$ cat src/rtl/life_grid_engine.sv
// life_grid_engine: row-serial Game of Life engine over an H x W register grid.
// A generation is computed in place, one row per clock, over H clocks.
// Registered read port for the renderer, row write port for pattern loads.
// Optional build macro: LIFE_POPCOUNT_EN adds the population and extinct outputs.
`timescale 1ns/1ps
module life_grid_engine #(
    parameter int         W       = 16,
    parameter int         H       = 16,
    parameter logic [8:0] BIRTH   = 9'b000001000,
    parameter logic [8:0] SURVIVE = 9'b000001100,
    parameter bit         WRAP    = 1'b1,
    parameter int         GW      = 16,
    localparam int        RA      = $clog2(H)
`ifdef LIFE_POPCOUNT_EN
    ,
    localparam int        PW      = $clog2(W*H+1)
`endif
) (
    input  logic          clk_in,
    input  logic          rst_n,
    input  logic          gen_tick,
    input  logic          run,
    input  logic          step,
    input  logic          load_en,
    input  logic [RA-1:0] load_row,
    input  logic [W-1:0]  load_data,
    input  logic          clear,
    input  logic [RA-1:0] rd_row,
    output logic [W-1:0]  rd_data,
    output logic          busy,
    output logic          done,
    output logic [GW-1:0] gen_count,
`ifdef LIFE_POPCOUNT_EN
    output logic [PW-1:0] population,
    output logic          extinct,
`endif
    output logic          overrun
);

    typedef enum logic {S_IDLE, S_COMPUTE} state_t;

    state_t        r_state;
    logic [W-1:0]  r_grid [H];
    logic [RA-1:0] r_row;
    logic [W-1:0]  r_row0_orig;   // pre-generation copy of row 0 (row H-1's lower neighbour)
    logic [W-1:0]  r_prev_orig;   // pre-generation copy of the row just overwritten
    logic [W-1:0]  r_rd_data;
    logic          r_busy;
    logic          r_done;
    logic          r_overrun;
    logic [GW-1:0] r_gen_count;

    logic          w_start;
    logic          w_last_row;
    logic          w_load_ok;
    logic          w_rd_ok;
    logic [RA-1:0] w_below_idx;
    logic [W-1:0]  w_above, w_cur, w_below, w_next;
    logic [W-1:0]  w_al, w_ar, w_cl, w_cr, w_bl, w_br;
    logic [3:0]    w_cnt [W];

    // Neighbour at column c-1 presented at bit c (column -1 wraps or reads dead).
    function automatic logic [W-1:0] from_left(input logic [W-1:0] v);
        return {v[W-2:0], (WRAP ? v[W-1] : 1'b0)};
    endfunction

    // Neighbour at column c+1 presented at bit c (column W wraps or reads dead).
    function automatic logic [W-1:0] from_right(input logic [W-1:0] v);
        return {(WRAP ? v[0] : 1'b0), v[W-1:1]};
    endfunction

`ifdef LIFE_POPCOUNT_EN
    logic [PW-1:0] r_pop_acc;
    logic [PW-1:0] r_population;
    logic          r_extinct;
    logic [PW-1:0] w_row_pop;
    logic [PW-1:0] w_pop_sum;

    // Live cells in the row being written this cycle, added to the running total.
    always_comb begin
        w_row_pop = '0;
        for (int c = 0; c < W; c++) begin
            w_row_pop = w_row_pop + PW'(w_next[c]);
        end
        w_pop_sum = r_pop_acc + w_row_pop;
    end

    // An extinct grid stops free-running generations; a manual step still works.
    assign w_start = step | (run & gen_tick & ~r_extinct);
`else
    assign w_start = step | (run & gen_tick);
`endif

    assign w_last_row  = (r_row == RA'(H - 1));
    assign w_below_idx = w_last_row ? '0 : (r_row + RA'(1));
    assign w_load_ok   = (int'(load_row) < H);
    assign w_rd_ok     = (int'(rd_row) < H);

    // Three-row window plus rule lookup for the row currently being computed.
    always_comb begin
        // NOTE: every output of a combinational block gets a default first, so no
        // path leaves it unassigned and no latch is inferred.
        w_next = '0;
        w_cnt  = '{default: '0};
        w_cur  = r_grid[r_row];
        if (r_row == '0) begin
            w_above = WRAP ? r_grid[H-1] : '0;
        end else begin
            w_above = r_prev_orig;
        end
        if (w_last_row) begin
            w_below = WRAP ? r_row0_orig : '0;
        end else begin
            w_below = r_grid[w_below_idx];
        end
        w_al = from_left(w_above);
        w_ar = from_right(w_above);
        w_cl = from_left(w_cur);
        w_cr = from_right(w_cur);
        w_bl = from_left(w_below);
        w_br = from_right(w_below);
        for (int c = 0; c < W; c++) begin
            w_cnt[c]  = 4'(w_al[c]) + 4'(w_above[c]) + 4'(w_ar[c])
                      + 4'(w_cl[c]) + 4'(w_cr[c])
                      + 4'(w_bl[c]) + 4'(w_below[c]) + 4'(w_br[c]);
            w_next[c] = w_cur[c] ? SURVIVE[w_cnt[c]] : BIRTH[w_cnt[c]];
        end
    end

    // Control FSM and grid update: loads/clear in IDLE, one row per clock in COMPUTE.
    always_ff @(posedge clk_in or negedge rst_n) begin
        if (!rst_n) begin
            // NOTE: the grid is a register array that must power up empty, so it
            // sits on the async reset like any other state (it is not a RAM).
            for (int i = 0; i < H; i++) begin
                r_grid[i] <= '0;
            end
            r_state     <= S_IDLE;
            r_row       <= '0;
            r_row0_orig <= '0;
            r_prev_orig <= '0;
            r_busy      <= 1'b0;
            r_done      <= 1'b0;
            r_overrun   <= 1'b0;
            r_gen_count <= '0;
`ifdef LIFE_POPCOUNT_EN
            r_pop_acc    <= '0;
            r_population <= '0;
            r_extinct    <= 1'b0;
`endif
        end else begin
            // NOTE: non-blocking assignments throughout, so every read in this
            // block sees the pre-edge value regardless of statement order.
            r_done <= 1'b0;
            case (r_state)
                S_IDLE: begin
                    if (clear) begin
                        for (int i = 0; i < H; i++) begin
                            r_grid[i] <= '0;
                        end
                        r_overrun <= 1'b0;
                    end else if (load_en && w_load_ok) begin
                        r_grid[load_row] <= load_data;
                    end
                    if (w_start) begin
                        r_state <= S_COMPUTE;
                        r_busy  <= 1'b1;
                        r_row   <= '0;
                        // Capture row 0 as it will be after this cycle's clear/load.
                        if (clear) begin
                            r_row0_orig <= '0;
                        end else if (load_en && load_row == '0) begin
                            r_row0_orig <= load_data;
                        end else begin
                            r_row0_orig <= r_grid[0];
                        end
`ifdef LIFE_POPCOUNT_EN
                        r_pop_acc <= '0;
`endif
                    end
                end
                S_COMPUTE: begin
                    if (w_start) begin
                        r_overrun <= 1'b1;
                    end
                    r_grid[r_row] <= w_next;
                    r_prev_orig   <= w_cur;
`ifdef LIFE_POPCOUNT_EN
                    r_pop_acc <= w_pop_sum;
`endif
                    if (w_last_row) begin
                        r_state     <= S_IDLE;
                        r_busy      <= 1'b0;
                        r_done      <= 1'b1;
                        r_gen_count <= r_gen_count + GW'(1);
                        r_row       <= '0;
`ifdef LIFE_POPCOUNT_EN
                        r_population <= w_pop_sum;
                        r_extinct    <= (w_pop_sum == '0);
`endif
                    end else begin
                        r_row <= r_row + RA'(1);
                    end
                end
                default: begin
                    r_state <= S_IDLE;
                    r_busy  <= 1'b0;
                end
            endcase
        end
    end

    // Registered read port, live every cycle including mid-generation.
    always_ff @(posedge clk_in or negedge rst_n) begin
        if (!rst_n) begin
            r_rd_data <= '0;
        end else begin
            r_rd_data <= w_rd_ok ? r_grid[rd_row] : '0;
        end
    end

    assign rd_data   = r_rd_data;
    assign busy      = r_busy;
    assign done      = r_done;
    assign gen_count = r_gen_count;
    assign overrun   = r_overrun;
`ifdef LIFE_POPCOUNT_EN
    assign population = r_population;
    assign extinct    = r_extinct;
`endif

endmodule

$ cat config.mk
export PLATFORM = ihp-sg13g2
export DESIGN_NAME = life_grid_engine
export DESIGN_NICKNAME = d
export VERILOG_FILES = /design/src/rtl/life_grid_engine.sv
export SDC_FILE = /design/constraint.sdc
export NUM_CORES = 1
export LEC_CHECK = 0
export ABC_CLOCK_PERIOD_IN_PS = 3800
export BUFFER_PORTS_ARGS = -buffer_cell sg13g2_buf_2
export CORE_ASPECT_RATIO = 2
export CORE_MARGIN = 22
export CORE_UTILIZATION = 52
export CTS_CLUSTER_SIZE = 4
export DETAILED_ROUTE_END_ITERATION = 16
export PLACE_DENSITY = 0.76
export SLEW_MARGIN = 25
export SYNTH_ARGS = -nofsm -noshare
export SYNTH_HDL_FRONTEND = slang
export SYNTH_SLANG_ARGS = --single-unit
$ cat constraint.sdc
create_clock -name clk_in -period 3.8 [get_ports clk_in]
set_clock_uncertainty 0.05 [all_clocks]
set_input_delay 0.57 -clock clk_in [delete_from_list [all_inputs] [get_ports clk_in]]
set_output_delay 0.57 -clock clk_in [all_outputs]
set_load 0.02 [all_outputs]
* Word level (Yosys, flattened, before mapping)
Memory sizes are Yosys's and may differ from the RTL's.
Cells that the tools add are included.
** Storage, ports and cells
- Input port bits :: 31
- Memories :: 32
- Output and inout bits :: 35
- Bits in read-only memories :: 512
- Register bits :: 328
- Logic and storage cells :: 298
** Operators by class
- Bitwise logic cells :: 7
- Add/subtract/negate cells :: 114
- Magnitude comparators :: 22
- Reductions and logical operators :: 9
- Mux-type cells :: 83
- Equality and inequality tests :: 6
** Memories
- (name not given) :: words 16, width 1, rd ports 1, clocked after Yosys merged registers in 0, wr ports 0, RTL line 126 : w_next[c] = w_cur[c] ? SURVIVE[w_cnt[c]] : BIRTH[w_cnt[c]];
- (name not given) :: words 16, width 1, rd ports 1, clocked after Yosys merged registers in 0, wr ports 0, RTL line 126
- (name not given) :: words 16, width 1, rd ports 1, clocked after Yosys merged registers in 0, wr ports 0, RTL line 126
- (name not given) :: words 16, width 1, rd ports 1, clocked after Yosys merged registers in 0, wr ports 0, RTL line 126
- (name not given) :: words 16, width 1, rd ports 1, clocked after Yosys merged registers in 0, wr ports 0, RTL line 126
- (name not given) :: words 16, width 1, rd ports 1, clocked after Yosys merged registers in 0, wr ports 0, RTL line 126
- +26 memories
** Operator list (count)
- 256-bit bitwise mux :: 2
- 256-bit two-way mux :: 2
- 256-bit case mux with 2 select lines :: 1
- 4-bit by 1-bit adder with 4-bit output :: 64
- 16-bit binary-select mux with 4-bit select :: 3
- 16-bit two-way mux :: 12
- 16-bit demux with 4-bit select :: 2
- 4-bit by 5-bit less-than comparator with 1-bit output (second input constant) :: 16
- 3-bit by 1-bit adder with 4-bit output :: 16
- 1-bit two-way mux :: 55
- 2-bit by 1-bit adder with 3-bit output :: 16
- 1-bit by 1-bit adder with 2-bit output :: 16
- 5-bit greater-or-equal comparator (second input constant) :: 4
- 4-bit NOT with 5-bit output :: 4
- 16-bit by 1-bit adder with 16-bit output (second input constant) :: 1
- 5-bit by 1-bit less-than comparator with 1-bit output (second input constant) :: 2
- 4-bit logical NOT :: 2
- 4-bit two-way mux :: 2
- 4-bit case mux with 2 select lines :: 1
- 2-bit AND reduction :: 4
- 1-bit case mux with 2 select lines :: 3
- 4-bit by 1-bit adder with 4-bit output (second input constant) :: 1
- 4-bit == test (second input constant) :: 1
- 2-bit by 1-bit != test with 1-bit output (second input constant) :: 2
- 6 further kinds :: 9

* Depth between registers and ports, before layout
Gate-level depths: netlist of run 1.
- Depth after elaboration :: 15
- Mapped depth :: 20
- Depth with buffers taken out :: 11

* Worst setup path after synthesis of run 1
Ideal clock, no wire load.
- Kind :: register to register
- Start :: register r_row[1]
- End :: register r_grid[247] in the netlist's numbering
- Stages on the path, launching flop included :: 19
- Clock period less this slack :: 2.491 ns
- Arrival :: 2.318 ns
- Path buffers :: 11
- Path slack :: 1.309 ns
- Setup time :: 0.123 ns
- Data required time :: 3.627 ns
- Path through :: dfrbpq_1 > buf_16 > buf_16 > buf_8 > buf_8 > buf_8 > buf_8 > buf_4 > mux4_1 > mux4_1 > buf_2 > xor2_1 > buf_4 > mux2_1 > nor4_1 > xnor2_1 > buf_4 > buf_4 > o21ai_1
** Between the ends
- Longest elaborated chain between the ends :: 15
- Elaborated cells between the ends (all ways) :: 33
- Classes of those cells :: add/sub (8); order compare (2); eq/ne (1); mux (16); bitwise (2); reduce/logical (2); memory (2)
** RTL lines
- start: declaration :: RTL line 44 : logic [RA-1:0] r_row;
- start signal: assignment :: RTL line 202 : r_row <= r_row + RA'(1);
- parallel branches: the longest is 13 deep, another holds 3-bit by 1-bit adder with 4-bit output
- 256-bit bitwise mux * :: RTL line 186 : r_grid[r_row] <= w_next;
- 256-bit case mux with 2 select lines * :: RTL line 155 : case (r_state)
- end signal: indexed assignment :: RTL line 163 : r_grid[load_row] <= load_data;
- end signal: indexed assignment :: RTL line 186
- end: declaration :: RTL line 43 : logic [W-1:0] r_grid [H];
Mark *: on every way between the ends. The select of a mux whose other input is x is not followed.
A chain may end at the register's enable or synchronous reset.

* Worst setup path after layout of run 1
- Start :: register r_row[0]
- End :: register r_grid[135] in the netlist's numbering
The elaborated chain is that of the path after synthesis.

==> out/summary.txt, run 1 <==
Run status -> finished, violations left
Failing checks -> max-fanout violations
Core area -> 89800 µm²
Hold Path Origin -> gen_count[15]
Crit path required time -> 3.94 ns
Reg2Reg Depth -> 15
Layout area overhead -> 9.57%
DRC errors left -> 0
Max Freq -> 0.265 GHz
Die H -> 469 µm
Min Tclk post-route -> 3.78 ns
Reg-to-Reg Start -> r_row[0]
Top post-synthesis cells by area -> dfrbpq_1 (34%), mux4_1 (14%), o21ai_1 (8.0%)
Synthesized Nets -> 2969
Most frequent cell after synthesis -> o21ai_1
Largest net degree at the start of global routing -> 17
Initial drt markers -> 3270
CTS Buffer Depth -> 3
PortBufs -> 65
Synthesis-stage register bit count -> 328
Max incr delay on CP -> 0.36 ns
Yosys cell types -> 39
Global-route wire length before repair -> 206 mm
Routability cong. -> 0.623
Syn_area_per_cell -> 16.0 µm²
Most common cell on crit path -> buf_1
Fin Hold WS -> 0.226 ns
Synth Instances -> 2938
DR vias -> 27529
# IOs -> 66
Worst-Margin Slew -> 0.675 ns
Chip width -> 257 µm
Critical path origin -> r_row[0]
Final Hold Fails -> 0
Layout Nets -> 3145
Number of max-cap violations -> 0
Rel. slew slack -> 0.731
WS Path Type -> reg2reg
R2R Path End -> r_grid[135]
Register clock-pin slew on the reported worst setup and hold paths -> 0.02 ns
Post-synthesis cell area -> 47000 µm²
CTS root buf -> buf_16
All-Layer GR Usage -> 0.156
Cell family with most CP delay -> buffers and inverters
Starting Density -> 0.523
Hold EP -> gen_count[15]
Critical path capture point type -> flop
CP Data Arrival Time -> 3.92 ns
CTS buffer count -> 99
Crit-path cells -> buf_2 -> buf_1 -> buf_1 -> mux2_1 -> a221oi_1 -> or3_1 -> nand2_1 -> xnor2_1 -> nor4_1 -> mux2_1 -> nor4_1 -> buf_1 -> buf_1 -> nand4_1 -> o21ai_1
Hold crit path type -> reg2reg
Number of nets with antenna violations after routing -> 0
Initial antenna violation count -> 0
Sink Count -> 328
Cts repair resizes -> 0
Main synth FF type -> dfrbpq_1
Max-fanout violation count -> 1
Area leader, netlist -> dfrbpq_1
Synth top area share -> 0.342
Vias/cell -> 8.81
Row count -> 112
Vias in the first global route -> 24137
Die Footprint -> 120000 µm²
Slowest cell on crit path -> a221oi_1
H-tree Lvls -> 4
Num tapcells -> 0
CP startpoint kind -> flop
Critical Path Fanout Max -> 8
Post-DP HPWL -> 115 mm
Worst skew pair latency -> 0.34 ns
Final setup TNS -> 0 ns
Post-CTS Repair Setup Buffers -> 0
Drt total wl -> 146 mm
Share of layout cells above drive strength 1 -> 0.0781
Fin. max-slew vios -> 0
Period utilization -> 0.995
Post-CTS Hold Buffers -> 0
Register area share after synthesis -> 0.342
Synth cell count leaders -> o21ai_1 (412), dfrbpq_1 (328), a21oi_1 (311)
Hold depth -> 1
Warnings from Yosys -> 1
Initial DRT Pass Iterations -> 5
Worst path bufs/invs -> 5
Number of diodes -> 0
Final setup vio count -> 0
TritonCTS clock tree -> built
RSZ-0062 raised after global routing -> no
Grt ovf -> 0
Per-cell routed wire length -> 46.9 µm
Setup slack, reg-to-reg -> 0.02 ns
## metrics by stage
stage	area, µm²	setup slack [ns]	instances	util
finish	51500	0.0204	3126	0.574
global route	51500	0.00162	3126	0.574
CTS	51500	0.214	3126	0.573
detailed placement	46400	0.257	3013	0.516
global placement	46400	0.377	3013	0.516
floorplan	47000	1.31	2938	-
## flip-flops by register name, indices dropped and copies added, names as in the netlist, 4 cells and up
signal       count
gen_count       16
r_prev_orig     16
r_row            4
rd_data         16
r_grid         256
r_row0_orig     16
## placed cells by master (no fill, tap or decap), types with 65 or more instances in the layout
master,n
a21o_1,80
nor3_1,240
nor2_1,122
a21oi_1,311
nand2_1,181
o21ai_1,412
dfrbpq_1,328
buf_16,113
inv_1,65
mux4_1,177
mux2_1,98
buf_2,100
buf_1,396
## worst reg2reg max path: cells and delay by family (launching register included)
| kind | cells | stage delay (ns) |
|---|---|---|
| compound gates | 2 | 0.51 |
| xor+xnor | 1 | 0.32 |
| buf+inv | 5 | 1.13 |
| flops | 1 | 0.30 |
| mux | 2 | 0.35 |
| simple gates | 5 | 0.98 |
## per-layer routing
metal,vias to the layer above,wire length [µm],track usage
Metal1,11447,-,-
Metal2,12758,62500,0.394
Metal3,3204,47800,0.178
Metal4,120,35400,0.0813
Metal5,-,744,0
## final cells by class
cell class	instances	area, µm²
fillers	4525	38300
multi-input cells	2115	26100
clock buffers	113	5130
inverters	70	390
flip-flops and latches	328	16100
repair buffers	500	3860
## cell families after synthesis
kind of cell | Yosys count | share of synthesized area
XOR/XNOR | 82 | 0.0253
AND/OR/NAND/NOR | 851 | 0.159
buffers and inverters | 495 | 0.104
flip-flops | 328 | 0.342
multiplexers | 276 | 0.182
AO/OA/AOI/OAI | 906 | 0.189
## worst max-delay path by stage
stage | endpoint | slack, ns | cells after the start
finish | r_grid[135] | 0.02 | 15
global route | r_grid[135] | 0.002 | 15
CTS | r_grid[135] | 0.21 | 15
detailed placement | r_grid[135] | 0.26 | 15
global placement | r_grid[149] | 0.38 | 13
floorplan | r_grid[247] | 1.31 | 18
Power of run 1 is left out: the tool's default activity adds up to more than one toggle a clock period on the data nets, which glitch-free logic cannot reach.
==> run 2: changes to the inputs <==
- PLACE_DENSITY: 0.76 -> 0.69
==> out/summary.txt, run 2 (synthesis results as in run 1) <==
Final setup vio count -> 0
Max-fanout violation count -> 1
TritonCTS clock tree -> built
CTS Buffer Depth -> 3
Slowest cell on crit path -> buf_1
Largest reg by FF count -> r_grid
Number of nets with antenna violations after routing -> 0
Layout Nets -> 3147
Worst-Margin Slew -> 0.893 ns
FILL cells -> 4680
Number of max-cap violations -> 0
Initial antenna violation count -> 0
Crit path required time -> 3.93 ns
Final Hold Fails -> 0
Hold depth -> 1
Num tapcells -> 0
Initial DRT Pass Iterations -> 5
Hold EP -> gen_count[15]
Cell family with most CP delay -> buffers and inverters
Die Footprint -> 120000 µm²
RSZ-0062 raised after global routing -> no
Final Instance Area -> 51500 µm²
Setup slack, reg-to-reg -> 0.21 ns
Global routing usage on Metal4 -> 0.0659
Vias/cell -> 8.68
Row count -> 112
Run status -> finished, violations left
Crit-path cells -> buf_1 -> buf_1 -> mux4_1 -> mux4_1 -> nor2_1 -> or2_1 -> xnor2_1 -> xor2_1 -> o21ai_1 -> a221oi_1 -> nand4_1 -> buf_1 -> o21ai_1
Core area -> 89800 µm²
Post-DP HPWL -> 115 mm
Commonest non-fill, non-tap cell in the layout -> o21ai_1
Post-CTS Hold Buffers -> 0
CP Data Arrival Time -> 3.72 ns
Max incr delay on CP -> 0.33 ns
Rel. slew slack -> 0.644
Starting Density -> 0.523
Number of diodes -> 0
Initial drt markers -> 3228
Period utilization -> 0.946
Most common cell on crit path -> buf_1
Failing checks -> max-fanout violations
Per-cell routed wire length -> 46.7 µm
CP startpoint kind -> flop
Worst path bufs/invs -> 3
DR vias -> 27163
Vias in the first global route -> 23935
PortBufs -> 65
Register clock-pin slew on the reported worst setup and hold paths -> 0.02 ns
All-Layer GR Usage -> 0.156
Largest net degree at the start of global routing -> 17
Share of layout cells above drive strength 1 -> 0.0783
Reg-to-Reg Start -> r_row[1]
H-tree Lvls -> 4
Max Freq -> 0.278 GHz
Critical path capture point type -> flop
Hold Path Origin -> gen_count[15]
Drt total wl -> 146 mm
DP Area -> 46400 µm²
WS Path Type -> reg2reg
GRT busiest layer -> Metal2
DRC errors left -> 0
Sink Count -> 328
Reg2Reg Depth -> 13
Leading cell types in the layout, fill and taps excluded -> o21ai_1 (412), buf_1 (396), dfrbpq_1 (328), a21oi_1 (311), nor3_1 (240)
Chip width -> 257 µm
Global-route wire length before repair -> 205 mm
Final setup TNS -> 0 ns
CTS root buf -> buf_16
Die H -> 469 µm
CTS buffer count -> 99
# IOs -> 66
Fin. max-slew vios -> 0
Worst skew pair latency -> 0.34 ns
Metal3 Use GR -> 0.186
Grt ovf -> 0
Routability cong. -> 0.596
Min Tclk post-route -> 3.59 ns
Hold crit path type -> reg2reg
R2R Path End -> r_grid[166]
Critical Path Fanout Max -> 8
Metal2 global-route usage -> 0.399
Layout area overhead -> 9.62%
Largest register FFs -> 256
run 2: layout make-up:
cell class / instances / area (µm²) / share of cell area
clock buffer: 113 / 5130 / 0.0995
inverter: 70 / 390 / 0.00757
multi-input combinational: 2115 / 26100 / 0.506
sequential: 328 / 16100 / 0.312
timing repair buffer: 502 / 3890 / 0.0755
run 2: how the worst max path moves through the flow:
| stage | from | end | slack [ns] | cells after the start |
|---|---|---|---|---|
| after global routing | r_row[0] | r_grid[151] | 0.07 | 14 |
| after global placement | r_row[3] | r_grid[209] | 0.46 | 16 |
| final | r_row[1] | r_grid[166] | 0.21 | 13 |
| after detailed placement | r_row[1] | r_grid[102] | 0.34 | 13 |
| after CTS | r_row[1] | r_grid[166] | 0.29 | 13 |
| after floorplan | r_row[1] | r_grid[247] | 1.31 | 18 |
run 2: routing by layer:
layer / vias to the layer above / wire, µm
Metal1: 11439 / -
Metal2: 12849 / 65300
Metal3: 2795 / 50400
Metal4: 80 / 29800
Metal5: - / 655
run 2: metrics by stage:
step / hold WS [ns] / utilization / setup slack (ns) / instances
6_report: 0.233 / 0.574 / 0.205 / 3128
5_1_grt: 0.251 / 0.574 / 0.0737 / 3128
4_1_cts: 0.239 / 0.574 / 0.294 / 3126
3_5_place_dp: 0.230 / 0.517 / 0.340 / 3013
3_3_place_gp: 0.224 / 0.517 / 0.457 / 3013
2_1_floorplan: 0.216 / - / 1.31 / 2938
run 2: what timing repair did:
item,4_1_cts,5_1_grt
setup buffers,0,2
setup endpoints to repair,0,3
resized for setup,0,0
Power of run 2 is left out for the same reason.
==> run 3: changes to the inputs <==
- CORE_UTILIZATION: 52 -> 50
- PLACE_DENSITY: 0.69 -> 0.67
==> out/summary.txt, run 3 (synthesis results as in run 1) <==
Cell family with most CP delay -> simple AND/OR/NAND/NOR gates
Min Tclk post-route -> 3.54 ns
Routability cong. -> 0.603
PortBufs -> 65
Max-fanout violation count -> 1
CP startpoint kind -> flop
Metal2 global-route usage -> 0.407
Global routing usage on Metal4 -> 0.0627
Die H -> 478 µm
DR vias -> 27434
GRT busiest layer -> Metal2
Die Footprint -> 125000 µm²
Failing checks -> max-fanout violations
Register Area -> 16100 µm²
Share of layout cells above drive strength 1 -> 0.0767
Crit-path cells -> buf_1 -> buf_1 -> mux4_1 -> mux4_1 -> and2_1 -> or2_1 -> xor2_1 -> xor2_1 -> o21ai_1 -> nor2_1 -> a21o_1 -> nand3_1 -> buf_1 -> o21ai_1
FILL cells -> 4983
# IOs -> 66
Commonest non-fill, non-tap cell in the layout -> buf_1
Chip width -> 261 µm
Largest reg by FF count -> r_grid
Hold crit path type -> reg2reg
Num tapcells -> 0
Multi-input logic area -> 26100 µm²
Initial antenna violation count -> 2
Crit path required time -> 3.93 ns
CTS buffer count -> 99
Largest register FFs -> 256
Layout Nets -> 3161
TritonCTS clock tree -> built
Initial drt markers -> 3378
Worst path bufs/invs -> 3
Vias/cell -> 8.73
Cts repair resizes -> 0
Register clock-pin slew on the reported worst setup and hold paths -> 0.02 ns
Final setup TNS -> 0 ns
Period utilization -> 0.932
Largest net degree at the start of global routing -> 17
Grt ovf -> 0
CTS Buffer Depth -> 3
Layout area overhead -> 9.81%
H-tree Lvls -> 4
All-Layer GR Usage -> 0.154
Final Hold Fails -> 0
Drt total wl -> 150 mm
Global-route wire length before repair -> 210 mm
Number of diodes -> 0
Worst-Margin Slew -> 0.891 ns
Starting Density -> 0.504
Max Freq -> 0.282 GHz
Row count -> 114
Core area -> 93300 µm²
CTS root buf -> buf_16
Run status -> finished, violations left
Number of nets with antenna violations after routing -> 0
Post-DP HPWL -> 120 mm
CP Data Arrival Time -> 3.67 ns
Rel. slew slack -> 0.645
Sink Count -> 328
Final setup vio count -> 0
Critical Path Fanout Max -> 8
Metal3 Use GR -> 0.180
Max incr delay on CP -> 0.35 ns
Number of max-cap violations -> 0
Initial DRT Pass Iterations -> 5
Leading cell types in the layout, fill and taps excluded -> buf_1 (414), o21ai_1 (412), dfrbpq_1 (328), a21oi_1 (311), nor3_1 (240)
Most common cell on crit path -> buf_1
Fin. max-slew vios -> 0
Worst skew pair latency -> 0.34 ns
Critical path capture point type -> flop
DRC errors left -> 0
RSZ-0062 raised after global routing -> no
WS Path Type -> reg2reg
Vias in the first global route -> 24060
Per-cell routed wire length -> 47.8 µm
Slowest cell on crit path -> nand3_1
run 3: stage by stage:
step / hold slack (ns) / worst slack (ns) / utilization / std cells / area [µm²]
detailed placement: 0.231 / 0.276 / 0.498 / 3027 / 46500
floorplan: 0.216 / 1.31 / - / 2938 / 47000
global placement: 0.221 / 0.357 / 0.498 / 3027 / 46500
finish: 0.239 / 0.258 / 0.553 / 3142 / 51600
CTS: 0.240 / 0.244 / 0.553 / 3140 / 51600
global route: 0.250 / 0.0938 / 0.553 / 3142 / 51600
run 3: path summary, 6_finish.rpt:
check                               from            end  slack (ns)  cells past startpoint
max                             r_row[1]    r_grid[197]        0.26                     14
min                        gen_count[12]  gen_count[12]        0.24                      1
max reg2reg                     r_row[1]    r_grid[197]        0.26                     14
min reg2reg                gen_count[12]  gen_count[12]        0.24                      1
max in group asynchronous          rst_n     r_grid[53]        2.11                      5
min in group asynchronous          rst_n    r_grid[129]        0.64                      2
run 3: layout make-up:
type	instances	area share
multi-input cells	2115	0.505
flip-flops and latches	328	0.311
inverters	70	0.00756
clock buffers	113	0.0993
repair buffers	516	0.0770
run 3: layer usage:
metal	wire [µm]	vias to the layer above
Metal4	31100	86
Metal2	67800	12964
Metal1	-	11479
Metal5	439	-
Metal3	50800	2905
run 3: worst register-to-register path, stage by stage, from the launching register on:
cell and delay, ns:
dfrbpq_1 0.27, buf_1 0.25, buf_1 0.29, mux4_1 0.30
mux4_1 0.31, and2_1 0.22, or2_1 0.23, xor2_1 0.28
xor2_1 0.25, o21ai_1 0.09, nor2_1 0.06, a21o_1 0.08
nand3_1 0.35, buf_1 0.24, o21ai_1 0.13
run 3: what timing repair did:
item                       4_1_cts  5_1_grt
setup buffers                    0        2
setup endpoints to repair        0        1
hold buffers                     0        0
Power of run 3 is left out for the same reason.
